[src/rtl/div_issue_ctrl.sv]
`default_nettype none
// ============================================================================
// Module   : div_issue_ctrl
// Purpose  : Issue, hazard and writeback control for the pipelined divider.
// Revision : 1.0  initial release
// ============================================================================
module div_issue_ctrl #(
    parameter int DIV_LAT      = 8,
    parameter int BUF_DEPTH    = 2,
    parameter int SINGLE_ISSUE = 1
) (
    input  logic        clk,
    input  logic        rst_n,
    input  logic        id_valid,
    input  logic        id_rs1_used,
    input  logic [4:0]  id_rs1_addr,
    input  logic        id_rs2_used,
    input  logic [4:0]  id_rs2_addr,
    input  logic        id_rd_we,
    input  logic [4:0]  id_rd_addr,
    input  logic        ex_div_req,
    input  logic        ex_div_sign,
    input  logic        ex_div_rem,
    input  logic [4:0]  ex_rd_addr,
    input  logic [31:0] div_res_i,
    input  logic        pipe_wb_we,
    output logic        div_use,
    output logic        div_sign,
    output logic        div_rem,
    output logic        stall,
    output logic        rf_div_we,
    output logic [4:0]  rf_div_addr,
    output logic [31:0] rf_div_data,
    output logic        busy
);

    localparam int c_PW = (BUF_DEPTH > 1) ? $clog2(BUF_DEPTH) : 1;
    localparam int c_CW = $clog2(BUF_DEPTH + 1);
    localparam int c_SW = $clog2(DIV_LAT + BUF_DEPTH + 1);
    localparam logic [c_PW-1:0] c_LAST = c_PW'(BUF_DEPTH - 1);

    logic                r_active;
    logic [DIV_LAT-1:0]  r_vld;
    logic [4:0]          r_rd [DIV_LAT];
    logic [4:0]          r_fifo_rd   [BUF_DEPTH];
    logic [31:0]         r_fifo_data [BUF_DEPTH];
    logic [BUF_DEPTH-1:0] r_fifo_vld;
    logic [c_PW-1:0]     r_head;
    logic [c_PW-1:0]     r_tail;
    logic [c_CW-1:0]     r_cnt;

    logic                w_arr_ok;
    logic [c_SW-1:0]     w_inflight;
    logic [c_SW-1:0]     w_slots;
    logic                w_busy;
    logic                w_block;
    logic                w_push;
    logic                w_pop;
    logic                w_we;
    logic [4:0]          w_addr;
    logic [31:0]         w_data;
    logic [31:0]         w_pend;
    logic                w_id_haz;

    function automatic logic [c_PW-1:0] f_next(input logic [c_PW-1:0] p);
        return (p == c_LAST) ? '0 : p + c_PW'(1);
    endfunction

    // Outputs stay quiet for the first cycle after reset release.
    always_ff @(posedge clk or negedge rst_n) begin
        if (!rst_n) r_active <= 1'b0;
        else        r_active <= 1'b1;
    end

    always_ff @(posedge clk or negedge rst_n) begin
        if (!rst_n) begin
            r_vld[0] <= 1'b0;
            r_rd[0]  <= 5'd0;
        end else begin
            r_vld[0] <= div_use;
            r_rd[0]  <= ex_rd_addr;
        end
    end

    genvar gi;
    generate
        for (gi = 1; gi < DIV_LAT; gi++) begin : g_stage
            always_ff @(posedge clk or negedge rst_n) begin
                if (!rst_n) begin
                    r_vld[gi] <= 1'b0;
                    r_rd[gi]  <= 5'd0;
                end else begin
                    r_vld[gi] <= r_vld[gi-1];
                    r_rd[gi]  <= r_rd[gi-1];
                end
            end
        end
    endgenerate

    always_comb begin
        w_inflight = '0;
        for (int i = 0; i < DIV_LAT; i++) begin
            w_inflight = w_inflight + c_SW'(r_vld[i]);
        end
    end

    assign w_arr_ok = r_vld[DIV_LAT-1] & (r_rd[DIV_LAT-1] != 5'd0);
    assign w_slots  = w_inflight + c_SW'(r_cnt);
    assign w_busy   = (|r_vld) | (r_cnt != '0);
    assign w_block  = (w_slots >= c_SW'(BUF_DEPTH)) | ((SINGLE_ISSUE != 0) & w_busy);

    // Main WB owns the port first; buffered results drain before direct arrivals.
    always_comb begin
        w_push = 1'b0;
        w_pop  = 1'b0;
        w_we   = 1'b0;
        w_addr = 5'd0;
        w_data = 32'd0;
        if (pipe_wb_we) begin
            w_push = w_arr_ok;
        end else if (r_cnt != '0) begin
            w_pop  = 1'b1;
            w_push = w_arr_ok;
            w_we   = 1'b1;
            w_addr = r_fifo_rd[r_head];
            w_data = r_fifo_data[r_head];
        end else if (w_arr_ok) begin
            w_we   = 1'b1;
            w_addr = r_rd[DIV_LAT-1];
            w_data = div_res_i;
        end
    end

    always_ff @(posedge clk or negedge rst_n) begin
        if (!rst_n) begin
            r_head     <= '0;
            r_tail     <= '0;
            r_cnt      <= '0;
            r_fifo_vld <= '0;
            for (int j = 0; j < BUF_DEPTH; j++) begin
                r_fifo_rd[j]   <= 5'd0;
                r_fifo_data[j] <= 32'd0;
            end
        end else begin
            if (w_pop) begin
                r_head             <= f_next(r_head);
                r_fifo_vld[r_head] <= 1'b0;
            end
            if (w_push) begin
                r_tail              <= f_next(r_tail);
                r_fifo_vld[r_tail]  <= 1'b1;
                r_fifo_rd[r_tail]   <= r_rd[DIV_LAT-1];
                r_fifo_data[r_tail] <= div_res_i;
            end
            r_cnt <= r_cnt + c_CW'(w_push) - c_CW'(w_pop);
        end
    end

    always_comb begin
        w_pend = 32'd0;
        if (ex_div_req) w_pend[ex_rd_addr] = 1'b1;
        for (int i = 0; i < DIV_LAT; i++) begin
            if (r_vld[i]) w_pend[r_rd[i]] = 1'b1;
        end
        for (int j = 0; j < BUF_DEPTH; j++) begin
            if (r_fifo_vld[j]) w_pend[r_fifo_rd[j]] = 1'b1;
        end
        if (w_we) w_pend[w_addr] = 1'b1;
        w_pend[0] = 1'b0;
    end

    assign w_id_haz = id_valid & ((id_rs1_used & w_pend[id_rs1_addr]) |
                                  (id_rs2_used & w_pend[id_rs2_addr]) |
                                  (id_rd_we    & w_pend[id_rd_addr]));

    assign div_use     = r_active & ex_div_req & ~w_block;
    assign div_sign    = div_use & ex_div_sign;
    assign div_rem     = div_use & ex_div_rem;
    assign stall       = r_active & ((ex_div_req & w_block) | w_id_haz);
    assign rf_div_we   = r_active & w_we;
    assign rf_div_addr = rf_div_we ? w_addr : 5'd0;
    assign rf_div_data = rf_div_we ? w_data : 32'd0;
    assign busy        = r_active & w_busy;

endmodule
`default_nettype wire
[config.mk]
export PLATFORM = asap7
export DESIGN_NAME = div_issue_ctrl
export DESIGN_NICKNAME = d
export VERILOG_FILES = /design/src/rtl/div_issue_ctrl.sv
export SDC_FILE = /design/constraint.sdc
export NUM_CORES = 1
export LEC_CHECK = 0
export BUFFER_PORTS_ARGS = -buffer_cell BUFx4_ASAP7_75t_R
export CAP_MARGIN = 10
export CORE_MARGIN = 0.75
export CORE_UTILIZATION = 55
export CORNER = WC
export DETAILED_ROUTE_END_ITERATION = 8
export PLACE_DENSITY = 0.76
export SYNTH_ARGS = -nofsm -noshare
export SYNTH_HDL_FRONTEND = slang
export SYNTH_SLANG_ARGS = --single-unit
[constraint.sdc]
# times in ps, capacitances in fF
create_clock -name clk -period 2100 [get_ports clk]
set_input_delay 315 -clock clk [delete_from_list [all_inputs] [get_ports clk]]
set_output_delay 315 -clock clk [all_outputs]
set_load 1 [all_outputs]
# ---- Word level (Yosys, flattened, before mapping)
# Cells that the tools add are included.
dict set report classes {
  add_sub_neg 12
  mul 0
  div 0
  n_lt_le_gt_ge 35
  n_eq_ne 0
  n_shift 0
  muxes 77
  n_bitwise 35
  n_reduce_logical 18
}
# cell n
set ops {}
lappend ops {{32-bit two-way mux} 20}
lappend ops {{32-bit bitwise OR} 11}
lappend ops {{5-bit by 6-bit less-than comparator with 1-bit output (second input constant)} 15}
lappend ops {{64-bit bitwise mux} 1}
lappend ops {{1-bit demux with 5-bit select} 12}
lappend ops {{5-bit by 1-bit >= comparator with 1-bit output (second input constant)} 12}
lappend ops {{5-bit two-way mux} 8}
lappend ops {{32-bit demux with 1-bit select} 1}
lappend ops {{1-bit two-way mux} 26}
lappend ops {{4-bit by 1-bit adder with 4-bit output} 4}
lappend ops {{1-bit binary-select mux with 5-bit select} 3}
lappend ops {{1-bit logical AND} 15}
lappend ops {{1-bit bitwise AND} 13}
lappend ops {{10-bit bitwise mux} 1}
lappend ops {{8-bit OR reduction} 1}
lappend ops {{5-bit demux with 1-bit select} 1}
lappend ops {{1-bit bitwise OR} 5}
lappend ops {{5-bit nonzero test} 1}
lappend ops {{3-bit by 1-bit adder with 4-bit output} 1}
lappend ops {{4-bit by 2-bit adder with 4-bit output} 1}
lappend ops {{2-bit >= comparator (second input constant)} 2}
lappend ops {{4-bit by 2-bit >= comparator with 1-bit output (second input constant)} 1}
lappend ops {{1-bit by 2-bit less-than comparator with 1-bit output (second input constant)} 2}
lappend ops {{2-bit two-way mux} 2}
lappend ops {{other kinds (14)} 18}
dict set report word_totals {
  reg_bits 129
  latchBits 0
  ramBits 0
  mem_bits_ro 0
  in_bits 62
  out_inout_bits 43
  wordCells 202
  memories 0
}

# ---- Logic depth before layout (Yosys ltp)
# Gate-level depths: netlist (run 1).
dict set report depth {
  depth_word 35
  ltp_mapped 14
  ltp_nobuf 11
}

# ---- Worst setup path before layout (run 1)
# No wires, ideal clock.
dict set report synth_timing {
  kind {input -> output}
  from {input port pipe_wb_we}
  to {output port stall}
  arrival_ps 900.7
  required_time_ps 1785.0
  setup_slack_ps 884.3
  path_stages 14
  n_path_buf 3
  path_cell_list {BUFx3 > AOI21x1 > BUFx6f > OA211x2 > AO21x2 > BUFx6f > AND4x1 > OR3x1 > AO22x1 > OR4x1 > OA211x2 > AO33x2 > OA31x2 > OA21x2}
}
dict set report synth_via {
  elab_chain_cells 15
  word_cells_on_any_way 23
  cone_classes {order compare: 2; mux: 11; bitwise: 9; reduce/logical: 1}
}
# element line_no
set synth_rtl {}
lappend synth_rtl {{start, declared} 26} ;# input logic pipe_wb_we,
lappend synth_rtl {{5-bit two-way mux} 119} ;# if (pipe_wb_we) begin
lappend synth_rtl {{5-bit by 6-bit less-than comparator with 1-bit output (implied by the code) / 5-bit by 1-bit >= comparator with 1-bit output (equally long branches)} 168} ;# if (w_we) w_pend[w_addr] = 1'b1;
lappend synth_rtl {{1-bit logical AND (implied by the code)} 168}
lappend synth_rtl {{1-bit two-way mux (implied by the code)} 168}
lappend synth_rtl {{1-bit demux with 5-bit select} 168}
lappend synth_rtl {{32-bit bitwise OR (no source line)} --}
lappend synth_rtl {{32-bit two-way mux (*)} 168}
lappend synth_rtl {{1-bit binary-select mux with 5-bit select (on tied branches)} {172, 173}}
lappend synth_rtl {{1-bit two-way mux (on tied branches)} {172, 173}}
lappend synth_rtl {{1-bit bitwise AND (on tied branches)} {172, 173}}
lappend synth_rtl {{1-bit bitwise OR} 172} ;# assign w_id_haz = id_valid & ((id_rs1_used & w_pend[id_rs1_addr]) |
lappend synth_rtl {{1-bit bitwise OR (*)} 173} ;# (id_rs2_used & w_pend[id_rs2_addr]) |
lappend synth_rtl {{1-bit bitwise AND (*)} 172}
lappend synth_rtl {{1-bit bitwise OR (*)} 179} ;# assign stall = r_active & ((ex_div_req & w_block) | w_id_haz);
lappend synth_rtl {{1-bit bitwise AND (*)} 179}
lappend synth_rtl {{end, declared} 30} ;# output logic stall,
# Every way passes the cells marked *; elsewhere a longest branch is shown, timed or not. The select of a mux whose other input is x is not followed.

# ---- Worst setup path after layout (run 1)
dict set report layout_timing {
  from {register r_head}
  to {output port stall}
}
dict set report layout_via {
  elab_chain_cells 20
  word_cells_on_any_way 27
  cone_classes {order compare: 2; mux: 14; bitwise: 10; reduce/logical: 1}
}
# element line_no
set layout_rtl {}
lappend layout_rtl {{start, declared} 48} ;# logic [c_PW-1:0] r_head;
lappend layout_rtl {{start signal, assigned} 146} ;# r_head <= f_next(r_head);
lappend layout_rtl {{1-bit inverter with 2-bit output (implied by the code) (*)} 125} ;# w_addr = r_fifo_rd[r_head];
lappend layout_rtl {{5-bit two-way mux (implied by the code) (*) (3 in a row)} 125}
lappend layout_rtl {{5-bit two-way mux (*)} 121} ;# end else if (r_cnt != '0) begin
lappend layout_rtl {{5-bit two-way mux (*)} 119}
lappend layout_rtl {{5-bit by 6-bit less-than comparator with 1-bit output (implied by the code) / 5-bit by 1-bit >= comparator with 1-bit output (equally long branches)} 168}
lappend layout_rtl {{1-bit logical AND (implied by the code)} 168}
lappend layout_rtl {{1-bit two-way mux (implied by the code)} 168}
lappend layout_rtl {{1-bit demux with 5-bit select (*)} 168}
lappend layout_rtl {{[2 not listed]} --}
lappend layout_rtl {{1-bit binary-select mux with 5-bit select (on tied branches)} {172, 173}}
lappend layout_rtl {{1-bit two-way mux (on tied branches)} {172, 173}}
lappend layout_rtl {{1-bit bitwise AND (on tied branches)} {172, 173}}
lappend layout_rtl {{1-bit bitwise OR} 172}
lappend layout_rtl {{1-bit bitwise OR (*)} 173}
lappend layout_rtl {{1-bit bitwise AND (*)} 172}
lappend layout_rtl {{1-bit bitwise OR (*)} 179}
lappend layout_rtl {{1-bit bitwise AND (*)} 179}
# Marked as above.

==> results of run 1 <==
[layer usage]
layer | up-vias | routed length (um) | global-route usage, %
M7 | - | 26 | 0.648
M6 | 11 | 83 | 0.318
M3 | 1880 | 2050 | 30.6
M5 | 89 | 540 | 9.47
M1 | 5009 | - | -
M2 | 7427 | 1350 | 36.6
M4 | 563 | 846 | 7.32
[cell type report]
class / count / area, um2
Fill cell: 1539 / 107
Multi-Input combinational cell: 936 / 95.4
Sequential cell: 129 / 48.9
Timing Repair Buffer: 111 / 11.2
Tie cell: 130 / 5.69
Inverter: 124 / 5.57
Clock buffer: 21 / 3.97
Tap cell: 124 / 3.62
Clock inverter: 10 / 1.15
[final timing paths]
check / slack [ps] / end / depth (start not counted) / start
min in group asynchronous: 211 / r_vld[2]$_DFF_PN0_ / 1 / rst_n
max in group asynchronous: 1648 / r_fifo_data[49]$_DFFE_PN0P_ / 2 / rst_n
hold / removal: 95 / r_rd[0]$_DFF_PN0_ / 1 / r_rd[5]$_DFF_PN0_
setup reg to reg: 1338 / r_fifo_rd[9]$_DFFE_PN0P_ / 7 / r_rd[4]$_DFF_PN0_
setup / recovery: 765 / stall / 13 / r_head$_DFFE_PN0P_
hold reg to reg: 95 / r_rd[0]$_DFF_PN0_ / 1 / r_rd[5]$_DFF_PN0_
[state kept, by name (all words and copies together) (netlist names)]
name,count
r_fifo_vld,2
r_head,1
r_fifo_data,64
r_vld,8
r_tail,1
r_fifo_rd,10
r_active,1
r_rd,40
r_cnt,2
[cells by family after synthesis]
| kind of cell | after synthesis |
|---|---|
| and+or+nand+nor | 544 |
| buffers and inverters | 208 |
| other | 1 |
| xor gates and xnor gates | 3 |
| AOI/OAI and AO/OA | 389 |
| DFF | 129 |
[worst max-delay path, delay by kind of cell (launching register included)]
| kind | cells | cell delay, ps |
|---|---|---|
| buffers and inverters | 3 | 221 |
| AOI/OAI and AO/OA | 7 | 381 |
| and+or+nand+nor | 3 | 174 |
| DFF | 1 | 85 |
[cell usage in the layout (no fill, tap or decap), types with 12 or more instances in the layout]
master	synthesis	final
AO221x1	34	34
AO21x1	121	121
TIEHIx1	1	130
AND3x1	111	111
AND4x1	31	31
NAND2x1	61	61
OR3x1	38	38
OR4x1	47	47
AND5x1	17	17
NOR2x1	73	73
OR2x2	13	13
BUFx4	0	104
OA211x2	44	44
BUFx10	0	16
AND2x2	137	137
AOI21x1	12	12
OA21x2	17	17
INVx1	116	116
DFFASRHQNx1	129	129
AO22x1	20	20
AO32x1	96	96
[where the power goes]
group / switching [uW] / internal [uW]
registers: 21.3 / 76.9
logic: 66.4 / 61.7
clock network: 25.3 / 32.5
total: 113 / 171
[stage by stage]
stage	cell area (um2)	hold slack (ps)	instances	utilization, %
after floorplan	162	85.7	1403	-
after global placement	170	91.1	1554	60.4
after detailed placement	170	96.7	1554	60.4
after CTS	175	94.5	1585	62.2
after global routing	175	98.3	1585	62.2
final	175	94.5	1585	62.2
==> flow_summary.toml, run 1 <==
[drt]
wire_per_inst_um = 3.09
viasPerCell = 9.45
vias = 14979
drcViolationCount = 0
drt-initial-drc-count = 729
dr.pass1.iters = 6
final_antenna_net_count = 0
wl_um = 4890

[cts]
cts_resized = 0
cts_sinks = 129
cts_buffers = 17
cts_hold_buf = 0
cts_tree = "built"
cts_setup_buffers = 0
clkTransAtPathRegs_ps = 23
root_buffer = "BUFx4"
cts_buffer_depth = 2
clk_latency_ps = 126
cts_max_level = 4

[global_route]
grt_pass1_vias = 12895
grt-ovfl-total = 0
grt_use_total_pct = 17.0
grt_pass1_wl_um = 7160
grt_max_degree = 76

[cells_and_area]
drive_above_1_share_pct = 26.4
n_antenna_cell = 0
syn_to_final_growth_pct = 12.2
fin_nets = 1511

[synth]
synth-simple-area-share_pct = 31.9
synthArstFlopShare_pct = 100
synth_cell_type_count = 42
synth_fa_ha_area_share_pct = 0
synth_comb_area_leader = "simple AND/OR/NAND/NOR gates"
synth.top_cell.area_share_pct = 31.3
syn_area_per_cell_um2 = 0.123
ys_seq_area_share_pct = 31.3
synth_compound_area_share_pct = 28.8
yosys_warnings = 1
synth_top_area_cell = "DFFASRHQNx1"
netlist_top_cells_count = "137 x AND2x2, 129 x DFFASRHQNx1, 121 x AO21x1, 116 x INVx1, 111 x AND3x1"
synth_xor_area_share_pct = 0.308
synth_most_common_cell = "AND2x2"
netlist_area_um2 = 156
netlist_top_cells_area = "DFFASRHQNx1 31%, AND2x2 7.7%, AO32x1 7.2%"
synth_ff_type = "DFFASRHQNx1"
synth.ff_latch_count = 129
synthCells = 1274

[die]
die_y_um = 18.4
start_util_pct = 55.5
ios = 105
fp-row-count = 62
dieArea_um2 = 337
core_area_um2 = 282
die_w_um = 18.4

[setup_path]
path_max_fanout = 73
critPathMostFrequentCell = "OR4x1"
end_kind = "output port"
crit_type = "flop to output port"
arrival_ps = 1020
critPathMaxStageDelay_ps = 98
path_cells = "BUFx5 > INVx1 > AOI211x1 > AO21x1 > AND5x1 > OR4x1 > AO22x1 > OR4x1 > OA211x2 > AO33x2 > OA31x2 > OA21x2 > BUFx4"
required_ps = 1785
cp_slowest_cell = "INVx1"
startpoint_type = "flop"

[sta]
tightestPinTransition_ps = 254
rsz0062_at_grt = "no"
fin_crit_sh_pct = 63.6
relSlewSlack_pct = 20.7
fin_crit_ps = 1335
setup_violations = 0
final.setup.tns_ps = 0
report.final.slew_viol_count = 0
clock_skew_ps = 7.66
setup_slack_ps = 765
max_freq_mhz = 749
hold_violations = 0

[place]
routabilityCongestion = 0.826
pre_cts_ws_ps = 793
port_buffers = 104
dp_hpwl_um = 3580

[power_and_ir_drop]
cellPowerDensity_nw_per_um2 = 1630
irDropWorstVdd_mv = 0.648
leakage_uw = 1.96
total_power_uw = 286

[outcome]
status = "completed"

[flow_run]
maxCapViolCount = 0

[worst_hold_path]
hold_path.class = "flop to flop"
Note: power is estimated with default switching activity, not from simulation.
==> inputs of run 2 (changes only) <==
--- a/config.mk
+++ b/config.mk
@@ -11,7 +11,7 @@
 export CORE_UTILIZATION = 55
 export CORNER = WC
 export DETAILED_ROUTE_END_ITERATION = 8
-export PLACE_DENSITY = 0.76
+export PLACE_DENSITY = 0.79
 export SYNTH_ARGS = -nofsm -noshare
 export SYNTH_HDL_FRONTEND = slang
 export SYNTH_SLANG_ARGS = --single-unit
==> constraint.sdc (replaced) <==
# times in ps, capacitances in fF
create_clock -name clk -period 1163 [get_ports clk]
set_input_delay 174.45 -clock clk [delete_from_list [all_inputs] [get_ports clk]]
set_output_delay 174.45 -clock clk [all_outputs]
set_load 1 [all_outputs]
==> run 2 against run 1 <==
Flip-flop and latch count is the same. Critical path type unchanged. Final area grew 0.65%. Clock power grew 90%. Sequential share of layout area shrank 0.18 points. Utilization grew 0.40 points. Setup slack lost 730 ps.
==> flow_summary.toml, run 2 (same netlist as run 1, synthesis figures left out) <==
[cells_and_area]
largestRegisters = "r_fifo_data (64), r_rd (40), r_fifo_rd (10)"
final_cell_area_um2 = 177
fin_nets = 1517
n_antenna_cell = 0
final_cells = 1592
largest_reg_flops = 64
top_register = "r_fifo_data"
fillers = 1527
syn_to_final_growth_pct = 12.9
final_cell_mix = "137 x AND2x2, 130 x TIEHIx1, 129 x DFFASRHQNx1, 121 x AO21x1, 116 x INVx1"
final_common_cell = "AND2x2"
drive_above_1_share_pct = 26.8

[setup_path]
required_ps = 989
path_max_fanout = 15
end_kind = "output port"
crit_type = "flop to output port"
arrival_ps = 949
startpoint_type = "flop"

[drt]
m4_length_um = 839
viasPerCell = 9.58
vias = 15248
dr.pass1.iters = 6
wire_per_inst_um = 3.09
drt-initial-drc-count = 671
m2_length_um = 1350
final_antenna_net_count = 0
wl_m3_um = 2160
drcViolationCount = 0
top_layer = "M7"
wl_um = 4930

[power_and_ir_drop]
comb_power_share_pct = 45.3
leakage_uw = 1.97
irDropWorstVdd_mv = 1.28
p_int_uw = 310
seqPwrFrac_pct = 33.7
cellPowerDensity_nw_per_um2 = 2950
power_frac_clock_pct = 21.0
p_sw_uw = 210
p_sw_share_pct = 40.2
total_power_uw = 522

[cts]
root_buffer = "BUFx4"
cts_buffers = 17
cts_buffer_depth = 2
cts_tree = "built"
clk_latency_ps = 130
cts_max_level = 4
cts_resized = 0
clkTransAtPathRegs_ps = 26
cts_hold_buf = 0
cts_sinks = 129
cts_setup_buffers = 0

[sta]
final.setup.tns_ps = 0
clock_skew_ps = 8.29
setup_violations = 0
fin_crit_ps = 1123
relSlewSlack_pct = 13.0
hold_violations = 0
rsz0062_at_grt = "no"
max_freq_mhz = 890
fin_crit_sh_pct = 96.6
tightestPinTransition_ps = 278
report.final.slew_viol_count = 0

[place]
dp_hpwl_um = 3630
routabilityCongestion = 0.834
port_buffers = 104
placed_area_um2 = 171
placedCellCount = 1560

[die]
start_util_pct = 55.5
ios = 105
dieArea_um2 = 337
fp-row-count = 62
core_area_um2 = 282
die_y_um = 18.4
die_w_um = 18.4

[worst_hold_path]
hold_path.class = "primary input to flop"

[global_route]
grt_pass1_vias = 13035
grt_pass1_wl_um = 7190
grt-ovfl-total = 0
grt_use_total_pct = 17.1
grt_max_degree = 67

[flow_run]
maxCapViolCount = 0

[outcome]
status = "completed"
-- run 2: cell types whose count changed in the layout (fill, tap and decap cells not counted), moves of 2 or more --
cell / delta
INVx8: +2
BUFx8: -3
CKINVDCx5p33: +2
BUFx2: +4
BUFx10: +2
-- run 2: cell type report --
cell class | instances | area, um2 | area share, %
Clock inverter | 13 | 2.03 | 1.15
Inverter | 124 | 5.57 | 3.15
Tie cell | 130 | 5.69 | 3.22
Clock buffer | 19 | 3.78 | 2.14
Multi-Input combinational cell | 936 | 95.4 | 54.0
Tap cell | 124 | 3.62 | 2.05
Timing Repair Buffer | 117 | 11.7 | 6.61
Sequential cell | 129 | 48.9 | 27.7
-- run 2: path summary, 6_finish.rpt --
check | start | to | slack [ps] | depth (start not counted)
setup / recovery | r_fifo_rd[8]$_DFFE_PN0P_ | stall | 40 | 12
hold / removal | ex_rd_addr[1] | r_rd[36]$_DFF_PN0_ | 63 | 1
setup reg to reg | r_rd[4]$_DFF_PN0_ | r_fifo_data[48]$_DFFE_PN0P_ | 452 | 7
hold reg to reg | r_rd[26]$_DFF_PN0_ | r_rd[21]$_DFF_PN0_ | 94 | 1
max in group asynchronous | rst_n | r_fifo_data[62]$_DFFE_PN0P_ | 861 | 2
min in group asynchronous | rst_n | r_vld[2]$_DFF_PN0_ | 76 | 1
-- run 2: power by group through the flow --
stage	sequential, uW	clock [uW]	combinational [uW]
after CTS	175	110	231
final	176	110	236
after global placement	176	0	228
after floorplan	163	0	208
after detailed placement	177	0	230
after global routing	178	113	244
-- run 2: critical path, stage by stage, from the launching register on --
cell         delay (ps)
DFFASRHQNx1         168
INVx1                57
AND3x1               50
AO32x1               52
OR5x1                78
OR4x1                65
AO22x1               44
OR4x1                60
OA211x2              57
AO33x2               66
OA31x2               41
OA21x2               39
BUFx4                40
-- run 2: stage by stage --
stage / util (%) / hold WS, ps / setup slack (ps)
2_1_floorplan: - / 85.7 / 228
3_3_place_gp: 60.6 / 93.7 / 142
4_1_cts: 62.6 / 61.4 / 51.1
5_1_grt: 62.6 / 55.8 / 16.4
3_5_place_dp: 60.6 / 98.2 / 132
6_report: 62.6 / 62.5 / 39.9
-- run 2: routing by layer --
metal / GRT usage (%) / vias to the layer above
M5: 8.87 / 110
M7: 1.58 / -
M1: - / 5022
M2: 35.9 / 7587
M4: 7.26 / 547
M3: 31.8 / 1958
M6: 0.112 / 24
